### src/rtl/entity_pkg.sv
// Shared entity record layout for shot/asteroid controllers and the collision detector.
// Latency: n/a (constants and types only).
// Backpressure: n/a.
package entity_pkg;

    // Entity record layout: [33] valid, [25:16] y position, [15:6] x position.
    localparam int ENTITY_SIZE = 34;
    localparam int VALID_BIT   = 33;
    localparam int YPOS_HI     = 25;
    localparam int YPOS_LO     = 16;
    localparam int XPOS_HI     = 15;
    localparam int XPOS_LO     = 6;
    localparam int COORD_W     = XPOS_HI - XPOS_LO + 1;

    // Collision detector scan sequencer states.
    typedef enum logic [1:0] {
        IDLE = 2'd0,
        SCAN = 2'd1,
        DONE = 2'd2
    } cd_state_t;

endpackage

### src/rtl/collision_detector_if.sv
// Bundles the collision detector's frame tick, entity arrays and delete/status outputs.
// Latency: n/a (wiring only).
// Backpressure: none; start is a pulse, and deletes are strobes that the controllers must accept.
interface collision_detector_if
    import entity_pkg::*;
#(
    parameter int SHOT_COUNT     = 10,
    parameter int ASTEROID_COUNT = 4
);
    localparam int SHOT_AW = $clog2(SHOT_COUNT);
    localparam int AST_AW  = $clog2(ASTEROID_COUNT);

    logic                                       start;
    logic [SHOT_COUNT-1:0][ENTITY_SIZE-1:0]     shots_data;
    logic [ASTEROID_COUNT-1:0][ENTITY_SIZE-1:0] asteroids_data;
    logic                                       busy;
    logic                                       done;
    logic                                       delete_shot;
    logic [SHOT_AW-1:0]                         shot_address;
    logic                                       delete_asteroid;
    logic [AST_AW-1:0]                          asteroid_address;
`ifdef COLLISION_SCORE_EN
    logic [15:0]                                score;
`endif

    // Frame source / delete consumer side.
    modport master (
        output start, shots_data, asteroids_data,
        input  busy, done, delete_shot, shot_address, delete_asteroid, asteroid_address
`ifdef COLLISION_SCORE_EN
        , input score
`endif
    );

    // Collision detector side.
    modport slave (
        input  start, shots_data, asteroids_data,
        output busy, done, delete_shot, shot_address, delete_asteroid, asteroid_address
`ifdef COLLISION_SCORE_EN
        , output score
`endif
    );

endinterface

### src/rtl/aabb_overlap.sv
// Combinational axis-aligned box overlap test between box A (A_SIZE edge) and box B (B_SIZE edge).
// Latency: 0 cycles (pure combinational).
// Backpressure: n/a.
module aabb_overlap
    import entity_pkg::*;
#(
    parameter int A_SIZE = 2,
    parameter int B_SIZE = 16
) (
    input  logic [COORD_W-1:0] a_x,
    input  logic [COORD_W-1:0] a_y,
    input  logic [COORD_W-1:0] b_x,
    input  logic [COORD_W-1:0] b_y,
    output logic               hit
);
    // One extra bit keeps the far edges from wrapping near the top of the coordinate range.
    localparam int EW = COORD_W + 1;

    logic [EW-1:0] a_x_lo, a_x_hi, a_y_lo, a_y_hi;
    logic [EW-1:0] b_x_lo, b_x_hi, b_y_lo, b_y_hi;

    assign a_x_lo = {1'b0, a_x};
    assign a_y_lo = {1'b0, a_y};
    assign b_x_lo = {1'b0, b_x};
    assign b_y_lo = {1'b0, b_y};
    assign a_x_hi = a_x_lo + EW'(A_SIZE - 1);
    assign a_y_hi = a_y_lo + EW'(A_SIZE - 1);
    assign b_x_hi = b_x_lo + EW'(B_SIZE - 1);
    assign b_y_hi = b_y_lo + EW'(B_SIZE - 1);

    // Inclusive edges: boxes that share a single pixel row/column count as touching.
    assign hit = (a_x_hi >= b_x_lo) && (a_x_lo <= b_x_hi) &&
                 (a_y_hi >= b_y_lo) && (a_y_lo <= b_y_hi);

endmodule

### src/rtl/collision_detector.sv
// Per-frame shot/asteroid collision scan over a snapshot; issues paired delete strobes. Optional hit score: COLLISION_SCORE_EN.
// Latency: one pair (or one skipped invalid shot) per cycle; strobe one cycle after the hitting pair; done after the last pair.
// Backpressure: none; start is ignored while busy, delete strobes are fire-and-forget.
module collision_detector
    import entity_pkg::*;
#(
    parameter int SHOT_COUNT     = 10,
    parameter int ASTEROID_COUNT = 4,
    parameter int AST_SIZE       = 16,
    parameter int SHOT_SIZE      = 2
) (
    input  logic                clk,
    input  logic                reset_n,
    collision_detector_if.slave bus
);
    localparam int                SHOT_AW   = $clog2(SHOT_COUNT);
    localparam int                AST_AW    = $clog2(ASTEROID_COUNT);
    localparam logic [SHOT_AW-1:0] SHOT_LAST = SHOT_AW'(SHOT_COUNT - 1);
    localparam logic [AST_AW-1:0]  AST_LAST  = AST_AW'(ASTEROID_COUNT - 1);

    cd_state_t                                  state;
    logic [SHOT_COUNT-1:0][ENTITY_SIZE-1:0]     snap_shots;
    logic [ASTEROID_COUNT-1:0][ENTITY_SIZE-1:0] snap_asts;
    logic [SHOT_AW-1:0]                         s_idx;
    logic [AST_AW-1:0]                          a_idx;

    logic                busy_q;
    logic                done_q;
    logic                del_q;
    logic [SHOT_AW-1:0]  shot_addr_q;
    logic [AST_AW-1:0]   ast_addr_q;
`ifdef COLLISION_SCORE_EN
    logic [15:0]         score_q;
`endif

    logic [ENTITY_SIZE-1:0] cur_shot;
    logic [ENTITY_SIZE-1:0] cur_ast;
    logic                   boxes_touch;
    logic                   hit;
    logic                   shot_done;

    assign cur_shot = snap_shots[s_idx];
    assign cur_ast  = snap_asts[a_idx];

    aabb_overlap #(
        .A_SIZE (SHOT_SIZE),
        .B_SIZE (AST_SIZE)
    ) u_overlap (
        .a_x (cur_shot[XPOS_HI:XPOS_LO]),
        .a_y (cur_shot[YPOS_HI:YPOS_LO]),
        .b_x (cur_ast[XPOS_HI:XPOS_LO]),
        .b_y (cur_ast[YPOS_HI:YPOS_LO]),
        .hit (boxes_touch)
    );

    // Record bits outside valid/x/y carry controller-private data and play no part in collisions.
    logic unused_fields;
    assign unused_fields = ^{cur_shot[VALID_BIT-1:YPOS_HI+1], cur_shot[XPOS_LO-1:0],
                             cur_ast[VALID_BIT-1:YPOS_HI+1],  cur_ast[XPOS_LO-1:0]};

    // A hit needs both snapshot entries still alive; clearing valid on a hit enforces one kill per entity.
    assign hit       = cur_shot[VALID_BIT] && cur_ast[VALID_BIT] && boxes_touch;
    // The current shot is finished when it is dead, just scored, or has tried every asteroid.
    assign shot_done = !cur_shot[VALID_BIT] || hit || (a_idx == AST_LAST);

    // Scan sequencer: snapshot on start, walk shot/asteroid pairs, register strobes and done.
    always_ff @(posedge clk or negedge reset_n) begin
        if (!reset_n) begin
            state       <= IDLE;
            snap_shots  <= '0;
            snap_asts   <= '0;
            s_idx       <= '0;
            a_idx       <= '0;
            busy_q      <= 1'b0;
            done_q      <= 1'b0;
            del_q       <= 1'b0;
            shot_addr_q <= '0;
            ast_addr_q  <= '0;
`ifdef COLLISION_SCORE_EN
            score_q     <= '0;
`endif
        end else begin
            done_q <= 1'b0;
            del_q  <= 1'b0;
            unique case (state)
                IDLE: begin
                    if (bus.start) begin
                        snap_shots <= bus.shots_data;
                        snap_asts  <= bus.asteroids_data;
                        s_idx      <= '0;
                        a_idx      <= '0;
                        busy_q     <= 1'b1;
                        state      <= SCAN;
                    end
                end
                SCAN: begin
                    if (hit) begin
                        del_q                          <= 1'b1;
                        shot_addr_q                    <= s_idx;
                        ast_addr_q                     <= a_idx;
                        snap_shots[s_idx][VALID_BIT]   <= 1'b0;
                        snap_asts[a_idx][VALID_BIT]    <= 1'b0;
`ifdef COLLISION_SCORE_EN
                        if (score_q != 16'hFFFF) begin
                            score_q <= score_q + 16'd1;
                        end
`endif
                    end
                    if (shot_done) begin
                        a_idx <= '0;
                        if (s_idx == SHOT_LAST) begin
                            done_q <= 1'b1;
                            state  <= DONE;
                        end else begin
                            s_idx <= s_idx + 1'b1;
                        end
                    end else begin
                        a_idx <= a_idx + 1'b1;
                    end
                end
                DONE: begin
                    busy_q <= 1'b0;
                    state  <= IDLE;
                end
                default: begin
                    busy_q <= 1'b0;
                    state  <= IDLE;
                end
            endcase
        end
    end

    assign bus.busy             = busy_q;
    assign bus.done             = done_q;
    assign bus.delete_shot      = del_q;
    assign bus.delete_asteroid  = del_q;
    assign bus.shot_address     = shot_addr_q;
    assign bus.asteroid_address = ast_addr_q;
`ifdef COLLISION_SCORE_EN
    assign bus.score            = score_q;
`endif

endmodule

### src/flat_wrapper.sv
// flat-port wrapper written by rule: the top's interface ports become plain ports
module collision_detector_flat import entity_pkg::*;
#(
    parameter int SHOT_COUNT     = 10,
    parameter int ASTEROID_COUNT = 4,
    parameter int AST_SIZE       = 16,
    parameter int SHOT_SIZE      = 2
)
  (clk, reset_n, bus_start, bus_shots_data, bus_asteroids_data, bus_busy, bus_done, bus_delete_shot, bus_shot_address, bus_delete_asteroid, bus_asteroid_address);
  collision_detector_if #(.SHOT_COUNT(SHOT_COUNT), .ASTEROID_COUNT(ASTEROID_COUNT)) bus_i ();
  input  logic clk;
  input  logic reset_n;
  input wire logic [$bits(bus_i.start)-1:0] bus_start;
  input wire logic [$bits(bus_i.shots_data)-1:0] bus_shots_data;
  input wire logic [$bits(bus_i.asteroids_data)-1:0] bus_asteroids_data;
  output wire logic [$bits(bus_i.busy)-1:0] bus_busy;
  output wire logic [$bits(bus_i.done)-1:0] bus_done;
  output wire logic [$bits(bus_i.delete_shot)-1:0] bus_delete_shot;
  output wire logic [$bits(bus_i.shot_address)-1:0] bus_shot_address;
  output wire logic [$bits(bus_i.delete_asteroid)-1:0] bus_delete_asteroid;
  output wire logic [$bits(bus_i.asteroid_address)-1:0] bus_asteroid_address;
  assign bus_i.start = bus_start;
  assign bus_i.shots_data = bus_shots_data;
  assign bus_i.asteroids_data = bus_asteroids_data;
  assign bus_busy = bus_i.busy;
  assign bus_done = bus_i.done;
  assign bus_delete_shot = bus_i.delete_shot;
  assign bus_shot_address = bus_i.shot_address;
  assign bus_delete_asteroid = bus_i.delete_asteroid;
  assign bus_asteroid_address = bus_i.asteroid_address;
  collision_detector #(.SHOT_COUNT(SHOT_COUNT), .ASTEROID_COUNT(ASTEROID_COUNT), .AST_SIZE(AST_SIZE), .SHOT_SIZE(SHOT_SIZE)) u_core (.clk(clk), .reset_n(reset_n), .bus(bus_i));
endmodule
### config.mk
export PLATFORM = ihp-sg13g2
export DESIGN_NAME = collision_detector_flat
export DESIGN_NICKNAME = d
export VERILOG_FILES = /design/src/rtl/entity_pkg.sv /design/src/rtl/collision_detector_if.sv /design/src/rtl/aabb_overlap.sv /design/src/rtl/collision_detector.sv /design/src/flat_wrapper.sv
export SDC_FILE = /design/constraint.sdc
export NUM_CORES = 1
export LEC_CHECK = 0
export BUFFER_PORTS_ARGS = -buffer_cell sg13g2_buf_1
export CORE_UTILIZATION = 58
export DETAILED_ROUTE_END_ITERATION = 16
export PLACE_DENSITY = 0.88
export SLEW_MARGIN = 20
export SYNTH_ARGS = -nofsm -noshare
export SYNTH_HDL_FRONTEND = slang
export SYNTH_SLANG_ARGS = --single-unit
### constraint.sdc
create_clock -name clk -period 5.6 [get_ports clk]
set_clock_uncertainty 0.1 [all_clocks]
set_input_delay 1.12 -clock clk [delete_from_list [all_inputs] [get_ports clk]]
set_output_delay 1.12 -clock clk [all_outputs]
set_load 0.01 [all_outputs]
==> results of run 1 <==
sequential cells by signal, summed over array words and instances (netlist names):
signal and count:
u_core.snap_shots 210, u_core.bus.delete_asteroid 1, u_core.a_idx 2, u_core.bus.shot_address 4
u_core.bus.busy 1, u_core.bus.done 1, u_core.bus.asteroid_address 2, u_core.snap_asts 84
u_core.state 2, u_core.s_idx 4
cell usage in the layout (no fill, tap or decap), drive strengths merged:
cell | synthesis | layout
nand3b | 8 | 8
buf | 144 | 518
nand2 | 89 | 89
and2 | 38 | 38
o21ai | 72 | 72
nor2 | 59 | 59
nand3 | 66 | 66
or3 | 6 | 6
xnor2 | 20 | 20
or2 | 5 | 5
nor3 | 26 | 26
mux4 | 25 | 25
or4 | 3 | 3
nor2b | 14 | 14
nor4 | 6 | 6
dfrbpq | 311 | 311
mux2 | 353 | 353
and3 | 9 | 9
a22oi | 39 | 39
a21oi | 57 | 57
a21o | 27 | 27
nand2b | 18 | 18
and4 | 8 | 8
xor2 | 1 | 1
inv | 36 | 37
a221oi | 25 | 25
nand4 | 11 | 11
per-stage QoR:
| step | worst slack, ns | hold WS [ns] | power [mW] | cells |
|---|---|---|---|---|
| final | 1.51 | 0.210 | 10.8 | 1851 |
| after global routing | 1.26 | 0.217 | 11.2 | 1851 |
| after CTS | 1.53 | 0.207 | 10.7 | 1851 |
| after detailed placement | 1.58 | 0.198 | 8.90 | 1801 |
| after global placement | 1.62 | 0.194 | 8.74 | 1801 |
| after floorplan | 3.08 | 0.176 | 8.25 | 1476 |
synth_stat cells, types with 21 or more instances:
master | number | area share
buf_4 | 22 | 0.010
nor3_1 | 21 | 0.0062
mux4_1 | 25 | 0.031
mux2_1 | 353 | 0.21
and2_1 | 36 | 0.011
dfrbpq_1 | 311 | 0.50
a22oi_1 | 39 | 0.014
a21o_1 | 27 | 0.011
nand3_1 | 66 | 0.020
buf_1 | 72 | 0.017
o21ai_1 | 72 | 0.021
buf_8 | 23 | 0.018
nor2_1 | 54 | 0.013
inv_1 | 35 | 0.0062
a21oi_1 | 54 | 0.016
nand2_1 | 86 | 0.020
a221oi_1 | 25 | 0.012
cell families (layout without fill, tap and decap cells):
group,count (synthesis),after routing
buf+inv,180,555
simple gates,366,366
xor+xnor,21,21
flops,311,311
mux,378,378
compound gates,220,220
worst max-delay path, stage by stage (launching register included):
cell and delay (ns):
dfrbpq_1 0.31, buf_1 0.22, buf_1 0.22, buf_1 0.25
mux2_1 0.21, and2_1 0.08, a221oi_1 0.14, nand3_1 0.32
and3_2 0.24, a221oi_1 0.22, a221oi_1 0.15, nor3_2 0.16
or4_2 0.15, and3_2 0.13, nand4_1 0.36, nor2_2 0.27
buf_1 0.23, mux2_1 0.20
per-layer routing:
layer   global-route usage  vias to the layer above  share of wire  wire [µm]
Metal4             0.00289                        4          0.037       2450
Metal5                   0                        -        0.00026         17
Metal3               0.196                      392           0.45      29900
Metal1                   -                     6307              -          -
Metal2               0.292                     5924           0.51      33900
worst min path at each step:
stage,end,slack (ns),cells after the start
after floorplan,u_core.snap_shots[156],0.18,2
after global placement,u_core.snap_shots[156],0.19,2
after detailed placement,u_core.snap_shots[180],0.20,2
after CTS,u_core.snap_shots[156],0.21,2
after global routing,u_core.snap_shots[180],0.22,2
final,u_core.snap_shots[156],0.21,2
layout make-up:
cell class / count / area share
clock buffer: 49 / 0.0593
clock inverter: 1 / 0.000159
inverter: 36 / 0.00589
multi-input combinational: 985 / 0.389
sequential: 311 / 0.446
timing repair buffer: 469 / 0.0996
where the power goes:
| part | internal, mW | total [mW] | switching [mW] |
|---|---|---|---|
| combinational | 1.95 | 4.12 | 2.16 |
| sequential | 4.45 | 4.86 | 0.409 |
| clock | 1.15 | 1.78 | 0.625 |
| total | 7.55 | 10.8 | 3.20 |
==> out/qor.csv, run 1 <==
metric,value,unit
worst_pin_slew,0.440,ns
layout-drive-gt1-share,0.0416,
syn2layout_area_growth,11.5,%
diodes,0,
gp_congestion,0.581,
ys_warn_count,1,
hpwl,53.6,mm
grt_pass1_vias,13160,
powerDensity,315,nW/µm²
postSynthCellCount,1476,
clk_latency,0.31,ns
die_y,265,µm
yosys.area_share.simple,0.108,
grt_pass1_wl,97.6,mm
syn_area_per_cell,20.8,µm²
fmax,245,MHz
n_tap_cell,0,
leakagePower,1370,nW
drc,0,
grt_start_max_net_pins,9,
cts_tree,done,
die_w,265,µm
dr.pass1.iters,4,
critical_path.max_fanout,8,
start_util,0.589,
register_area,15200,µm²
clockBufferDepth,3,
yosys_register_bits,311,
setup_tns,0,ns
core.rowCount,60,
antenna_found_initial,0,
reg2regPathDepth,17,
fillers,2341,
track_usage,0.120,
finish.utilization,0.657,
portBuffers,306,
cp.arrival,4.18,ns
ctsHoldBuffers,0,
ios,489,
cts_resized,0,
crit_end,u_core.bus.shot_address[3],
wl_per_cell,35.8,µm
ir_worst_vdd,5040,µV
viasPerCell,6.82,
coreArea,52000,µm²
final_area,34200,µm²
synth_compound_area_frac,0.0755,
outcome,"finished, final reports clean",
setup_violations,0,
seq_area_frac_synth,0.497,
cap_violations,0,
worstSetupStartpoint,u_core.s_idx[1],
slew_viol_final,0,
period_minus_slack,4.09,ns
r2r-end,u_core.bus.shot_address[3],
min_from,u_core.snap_shots[156],
fin_nets,2330,
synth_fp_nets,1955,
postPlaceCellArea,32100,µm²
synth_area,30700,µm²
muxShareOfSynthArea,0.240,
hold_path.class,flop to flop,
drt_iter0_drc,845,
drt_wl_total,66.3,mm
synth_cell_type_count,42,
dieArea,70200,µm²
ant_nets,0,
drv_fanout,0,
rr_startpoint,u_core.s_idx[1],
criticalPathCategory,flop to flop,
postCtsSetupBuffers,0,
multiInputGateArea,13300,µm²
root_buffer,buf_8,
synthFlopType,dfrbpq_1,
max_slew_margin,0.824,
numCtsBuffers,48,
synth_comb_area_leader,multiplexers,
overflow,0,
crit_path_end_kind,flop,
cts.sinks,311,
cp.required,5.69,ns
h-tree-depth,3,
vias,12627,
synthXorXnorAreaFrac,0.00994,
clk_pin_slew,0.03,ns
period_share,0.730,
rrSetupSlack,1.51,ns
finalHoldViolCount,0,
rsz0062_at_grt,false,
crit_path_start_kind,flop,
Power figures use the tool's default switching activity.
==> inputs of run 2 (changes only) <==
--- a/config.mk
+++ b/config.mk
@@ -6,9 +6,9 @@
 export NUM_CORES = 1
 export LEC_CHECK = 0
 export BUFFER_PORTS_ARGS = -buffer_cell sg13g2_buf_1
-export CORE_UTILIZATION = 58
+export CORE_UTILIZATION = 49
 export DETAILED_ROUTE_END_ITERATION = 16
-export PLACE_DENSITY = 0.88
+export PLACE_DENSITY = 0.79
 export SLEW_MARGIN = 20
 export SYNTH_ARGS = -nofsm -noshare
 export SYNTH_HDL_FRONTEND = slang
==> constraint.sdc (replaced) <==
create_clock -name clk -period 3.6 [get_ports clk]
set_clock_uncertainty 0.1 [all_clocks]
set_input_delay 0.72 -clock clk [delete_from_list [all_inputs] [get_ports clk]]
set_output_delay 0.72 -clock clk [all_outputs]
set_load 0.01 [all_outputs]
==> run 2 against run 1 <==
Maximum frequency increased by 19%. Global-route usage fell by 1.3 points. Critical path type unchanged. Setup slack lost 1.3 ns. Via count hardly changed. Count of clock-buffer cells in the layout is the same. Sequential share of layout area is 0.44 points lower.
==> out/qor.csv, run 2 (same netlist as run 1, synthesis figures left out) <==
metric,value,unit,change
outcome,"finished, final reports clean",,
worst_pin_slew,0.422,ns,-0.0183 ns
r2r-end,u_core.s_idx[0],,
dr.pass1.iters,4,,unchanged
drv_fanout,0,,unchanged
cp.arrival,3.52,ns,-0.66 ns
period_share,0.953,,+0.223
cap_violations,0,,unchanged
drc,0,,unchanged
multiInputGateArea,13300,µm²,about the same
coreArea,61300,µm²,+18%
hold_path.class,flop to flop,,
setup_slack,0.170,ns,-1.34 ns
cts_tree,done,,
powerDensity,489,nW/µm²,+55%
setup_tns,0,ns,unchanged
diodes,0,,unchanged
finalHoldViolCount,0,,unchanged
grt_pass1_wl,99.8,mm,+2.3%
dieArea,81300,µm²,+16%
final_common_cell,buf_1,,
numCtsBuffers,48,,unchanged
max_slew_margin,0.832,,+0.00731
cts.sinks,311,,unchanged
crit_path_end_kind,flop,,
setup_violations,0,,unchanged
crit_path_start_kind,flop,,
place_ws,0.181,ns,-1.40 ns
finalPower,16.9,mW,+57%
leakagePower,1910,nW,+40%
drt_wl_total,68.0,mm,+2.6%
portBuffers,306,,unchanged
ant_nets,0,,unchanged
hpwl,55.6,mm,+3.7%
viasPerCell,6.69,,-2.0%
overflow,0,,unchanged
clk_latency,0.31,ns,about the same
drt_iter0_drc,703,,-17%
grt_start_max_net_pins,9,,unchanged
instances_no_fill,1887,,+1.9%
cp.required,3.69,ns,-2.00 ns
root_buffer,buf_8,,
clockBufferDepth,3,,unchanged
grt_pass1_vias,13271,,+0.84%
ir_worst_vdd,8560,µV,+70%
rrSetupSlack,0.17,ns,-1.34 ns
rr_startpoint,u_core.s_idx[2],,
gp_congestion,0.574,,-1.1%
track_usage,0.107,,-0.0132
ios,489,,unchanged
regMostFlops,u_core.snap_shots,,
period_minus_slack,3.43,ns,-0.658 ns
fmax,292,MHz,+19%
slew_viol_final,0,,unchanged
syn2layout_area_growth,12.6,%,
core.rowCount,65,,+8.3%
min_from,u_core.bus.asteroid_address[1],,
die_y,285,µm,+7.6%
fillers,3135,,+34%
vias,12616,,-0.087%
largest_reg_flops,210,,unchanged
mostFrequentLayoutCells,"buf_1, mux2_1, dfrbpq_1",,
criticalPathCategory,flop to flop,,
clk_pin_slew,0.03,ns,about the same
antenna_found_initial,0,,unchanged
finish.utilization,0.563,,-0.0938
n_tap_cell,0,,unchanged
holdPathEnd,u_core.bus.asteroid_address[1],,
reg2regPathDepth,17,,unchanged
h-tree-depth,3,,unchanged
fin_nets,2366,,+1.5%
dp_cells,1831,,+1.7%
rsz0062_at_grt,false,,
layout-drive-gt1-share,0.0541,,+0.0125
start_util,0.500,,-0.0893
holdPathStages,1,,-1
die_w,285,µm,+7.6%
register_area,15200,µm²,about the same
critical_path.max_fanout,8,,unchanged
reg_top3,"u_core.snap_shots x210, u_core.snap_asts x84",,
wl_per_cell,36.0,µm,+0.60%
-- run 2: cell types whose count changed in the layout (fill, tap and decap cells not counted) --
cell	delta
buf_4	+2
dfrbpq_2	+1
and2_1	-1
and2_2	+1
buf_2	+19
buf_1	+13
dfrbpq_1	-1
buf_8	+2
-- run 2: cell type report --
cell class | count | area share
Clock inverter | 1 | 0.000158
Inverter | 36 | 0.00583
Timing Repair Buffer | 505 | 0.109
Multi-Input combinational cell | 985 | 0.385
Clock buffer | 49 | 0.0587
Sequential cell | 311 | 0.441
-- run 2: per-layer routing --
layer	global-route usage	wire [µm]
Metal2	0.256	34200
Metal3	0.178	31400
Metal4	0.00248	2320
Metal5	0	6
-- run 2: how the worst max path moves through the flow --
stage                    startpoint  cells past startpoint                        endpoint
global route        u_core.s_idx[2]                     18                 u_core.s_idx[0]
CTS                 u_core.s_idx[2]                     18                 u_core.s_idx[0]
detailed placement  u_core.s_idx[2]                     18                 u_core.s_idx[0]
finish              u_core.s_idx[2]                     17                 u_core.s_idx[0]
global placement    u_core.s_idx[1]                     18                 u_core.s_idx[0]
floorplan           u_core.s_idx[1]                     19  u_core.bus.asteroid_address[0]
-- run 2: repair_timing --
action                                  CTS  global route
hold endpoints to repair                  0             0
resized for setup                         0             2
endpoints found under the setup margin    0            14
hold buffers                              0             0
setup buffers                             0             6
-- run 2: per-stage QoR --
stage               hold WS [ns]  cell area, µm²
floorplan                  0.176           30700
global placement           0.194           32400
detailed placement         0.201           32400
CTS                        0.209           34500
global route               0.222           34500
finish                     0.211           34500
-- run 2: worst max-delay path, cell delays in order (launching register included) --
cell and delay [ns]:
dfrbpq_1 0.24, buf_1 0.15, nor2_2 0.16, and2_2 0.24
buf_1 0.21, a221oi_1 0.24, a22oi_1 0.24, nand3_1 0.12
or4_1 0.21, a221oi_1 0.26, nand2_1 0.11, o21ai_1 0.11
and3_2 0.17, nand4_1 0.22, buf_1 0.17, buf_1 0.18
a21oi_2 0.11, or3_1 0.09
-- run 2: where the power goes --
group | internal, mW | switching, mW | total [mW]
sequential | 6.92 | 0.618 | 7.54
combinational | 3.13 | 3.42 | 6.55
clock | 1.79 | 0.985 | 2.78
==> inputs of run 3 (changes only) <==
--- a/config.mk
+++ b/config.mk
@@ -6,6 +6,7 @@
 export NUM_CORES = 1
 export LEC_CHECK = 0
 export BUFFER_PORTS_ARGS = -buffer_cell sg13g2_buf_1
+export CORE_MARGIN = 30
 export CORE_UTILIZATION = 49
 export DETAILED_ROUTE_END_ITERATION = 16
 export PLACE_DENSITY = 0.79
==> run 3 against run 2 <==
Flip-flop and latch count did not move. Total power fell by 0.15%. Cell count fell by 0.32%. Die area rose by 18%. Non-clock buffer count fell by 6. Maximum frequency rose by 1.8%. Setup slack improved by 0.059 ns. Sequential power barely moved. Core utilization fell by 0.94 points. Critical path type unchanged. Critical endpoint unchanged.
==> out/qor.csv, run 3 (same netlist as run 1, synthesis figures left out) <==
metric,value,unit,change
outcome,"finished, final reports clean",,
viasPerCell,6.67,,-0.21%
clk_latency,0.31,ns,about the same
rrSetupSlack,0.23,ns,+0.06 ns
final_area,34500,µm²,-0.16%
wl_metal4,1.66,mm,-28%
holdPathEnd,u_core.snap_asts[135],,
ir_worst_vdd,13500,µV,+58%
drv_fanout,0,,unchanged
setup_violations,0,,unchanged
layout-drive-gt1-share,0.0532,,-0.000891
max_slew_margin,0.796,,-0.0360
min_from,u_core.snap_asts[135],,
criticalPathCategory,flop to flop,,
crit_path_start_kind,flop,,
critical_path.max_fanout,8,,unchanged
overflow,0,,unchanged
powerDensity,489,nW/µm²,about the same
finalHoldViolCount,0,,unchanged
gp_congestion,0.562,,-2.1%
track_usage,0.0950,,-0.0122
grt_pass1_vias,13432,,+1.2%
worst_pin_slew,0.512,ns,+0.0902 ns
cts_tree,done,,
start_util,0.492,,-0.00757
rsz0062_at_grt,false,,
mostFrequentLayoutCells,"buf_1, mux2_1, dfrbpq_1",,
slew_viol_final,0,,unchanged
finalPower,16.8,mW,-0.15%
grt_pass1_wl,105,mm,+4.8%
grt_start_max_net_pins,9,,unchanged
root_buffer,buf_8,,
clockBufferDepth,3,,unchanged
crit_path_end_kind,flop,,
clk_pin_slew,0.03,ns,about the same
cts_resized,0,,unchanged
syn2layout_area_growth,12.4,%,
portBuffers,306,,unchanged
coreArea,62300,µm²,+1.5%
wl_per_cell,38.2,µm,+6.2%
cp.required,3.70,ns,about the same
holdPathStages,2,,+1
numCtsBuffers,48,,unchanged
fin_nets,2360,,-0.25%
vias,12549,,-0.53%
n_tap_cell,0,,unchanged
hpwl,59.0,mm,+6.0%
die_y,310,µm,+8.8%
ios,489,,unchanged
period_share,0.936,,-0.0164
hold_path.class,flop to flop,,
core.rowCount,66,,+1.5%
fmax,297,MHz,+1.8%
h-tree-depth,3,,unchanged
drc,0,,unchanged
die_w,310,µm,+8.8%
final_common_cell,buf_1,,
cap_violations,0,,unchanged
rr_startpoint,u_core.s_idx[1],,
postPlaceCellArea,32400,µm²,about the same
setup_tns,0,ns,unchanged
largest_reg_flops,210,,unchanged
dr.pass1.iters,5,,+1
reg_top3,"u_core.snap_shots x210, u_core.snap_asts x84",,
drt_wl_total,71.9,mm,+5.8%
r2r-end,u_core.s_idx[0],,
diodes,0,,unchanged
cts.sinks,311,,unchanged
wirelength_metal2,37.0,mm,+7.9%
ant_nets,0,,unchanged
period_minus_slack,3.37,ns,-0.0590 ns
antenna_found_initial,0,,unchanged
drt_iter0_drc,607,,-14%
reg2regPathDepth,18,,+1
cp.arrival,3.47,ns,-0.05 ns
metal3_length,33.3,mm,+6.1%
dieArea,96200,µm²,+18%
leakagePower,1980,nW,+3.2%
regMostFlops,u_core.snap_shots,,
[run 3: cell types whose count changed in the layout (fill, tap and decap cells not counted), sizes merged]
cell | previous run | this run
buf | 554 | 548
[run 3: routing by layer]
| layer | vias up | share of wire | GRT usage |
|---|---|---|---|
| Metal4 | 0 | 0.023 | 0.000395 |
| Metal5 | - | 0 | 0 |
| Metal2 | 5902 | 0.51 | 0.228 |
| Metal1 | 6367 | - | - |
| Metal3 | 280 | 0.46 | 0.158 |
[run 3: where the power goes]
group / total, mW / internal [mW] / switching, mW
Combinational: 6.51 / 3.12 / 3.39
Sequential: 7.54 / 6.92 / 0.618
Clock: 2.79 / 1.79 / 1.00
Total: 16.8 / 11.8 / 5.01
[run 3: critical path, cell delays in order (launching register included)]
cell and delay [ns]:
dfrbpq_1 0.30, buf_4 0.19, buf_2 0.15, buf_2 0.13, mux2_1 0.18, nand3_1 0.06
nand3_1 0.14, or3_1 0.27, and3_2 0.20, a221oi_1 0.21, a221oi_1 0.16, nor3_2 0.15
or4_2 0.14, and3_2 0.14, nand4_1 0.22, buf_1 0.16, buf_1 0.17, a21oi_2 0.10
or3_1 0.08
[run 3: repair_timing]
item                                    CTS  global route
hold buffers                              0             0
endpoints found under the setup margin    0             1
setup buffers                             0             3
[run 3: worst max path at each step]
stage | slack (ns) | from | depth (start not counted) | endpoint
finish | 0.23 | u_core.s_idx[1] | 18 | u_core.s_idx[0]
CTS | 0.24 | u_core.s_idx[1] | 18 | u_core.s_idx[0]
global route | 0.01 | u_core.s_idx[0] | 16 | u_core.s_idx[0]
global placement | 0.34 | u_core.s_idx[0] | 16 | u_core.s_idx[0]
floorplan | 1.08 | u_core.s_idx[1] | 19 | u_core.bus.asteroid_address[0]
detailed placement | 0.27 | u_core.s_idx[1] | 18 | u_core.s_idx[0]
[run 3: area by class of cell]
cell class              instances  area, µm²
inverters                      36        201
clock buffers                  49       2030
clock inverters                 1       5.44
repair buffers                499       3700
fillers                      3193      27800
flip-flops and latches        311      15200
multi-input cells             985      13300
[run 3: per-stage QoR]
stage	util	cells	hold WS (ns)	setup WS, ns
3_3_place_gp	0.521	1828	0.198	0.343
2_1_floorplan	-	1476	0.176	1.08
3_5_place_dp	0.521	1828	0.201	0.271
6_report	0.554	1881	0.210	0.229
4_1_cts	0.553	1878	0.211	0.245
5_1_grt	0.554	1881	0.221	0.0116
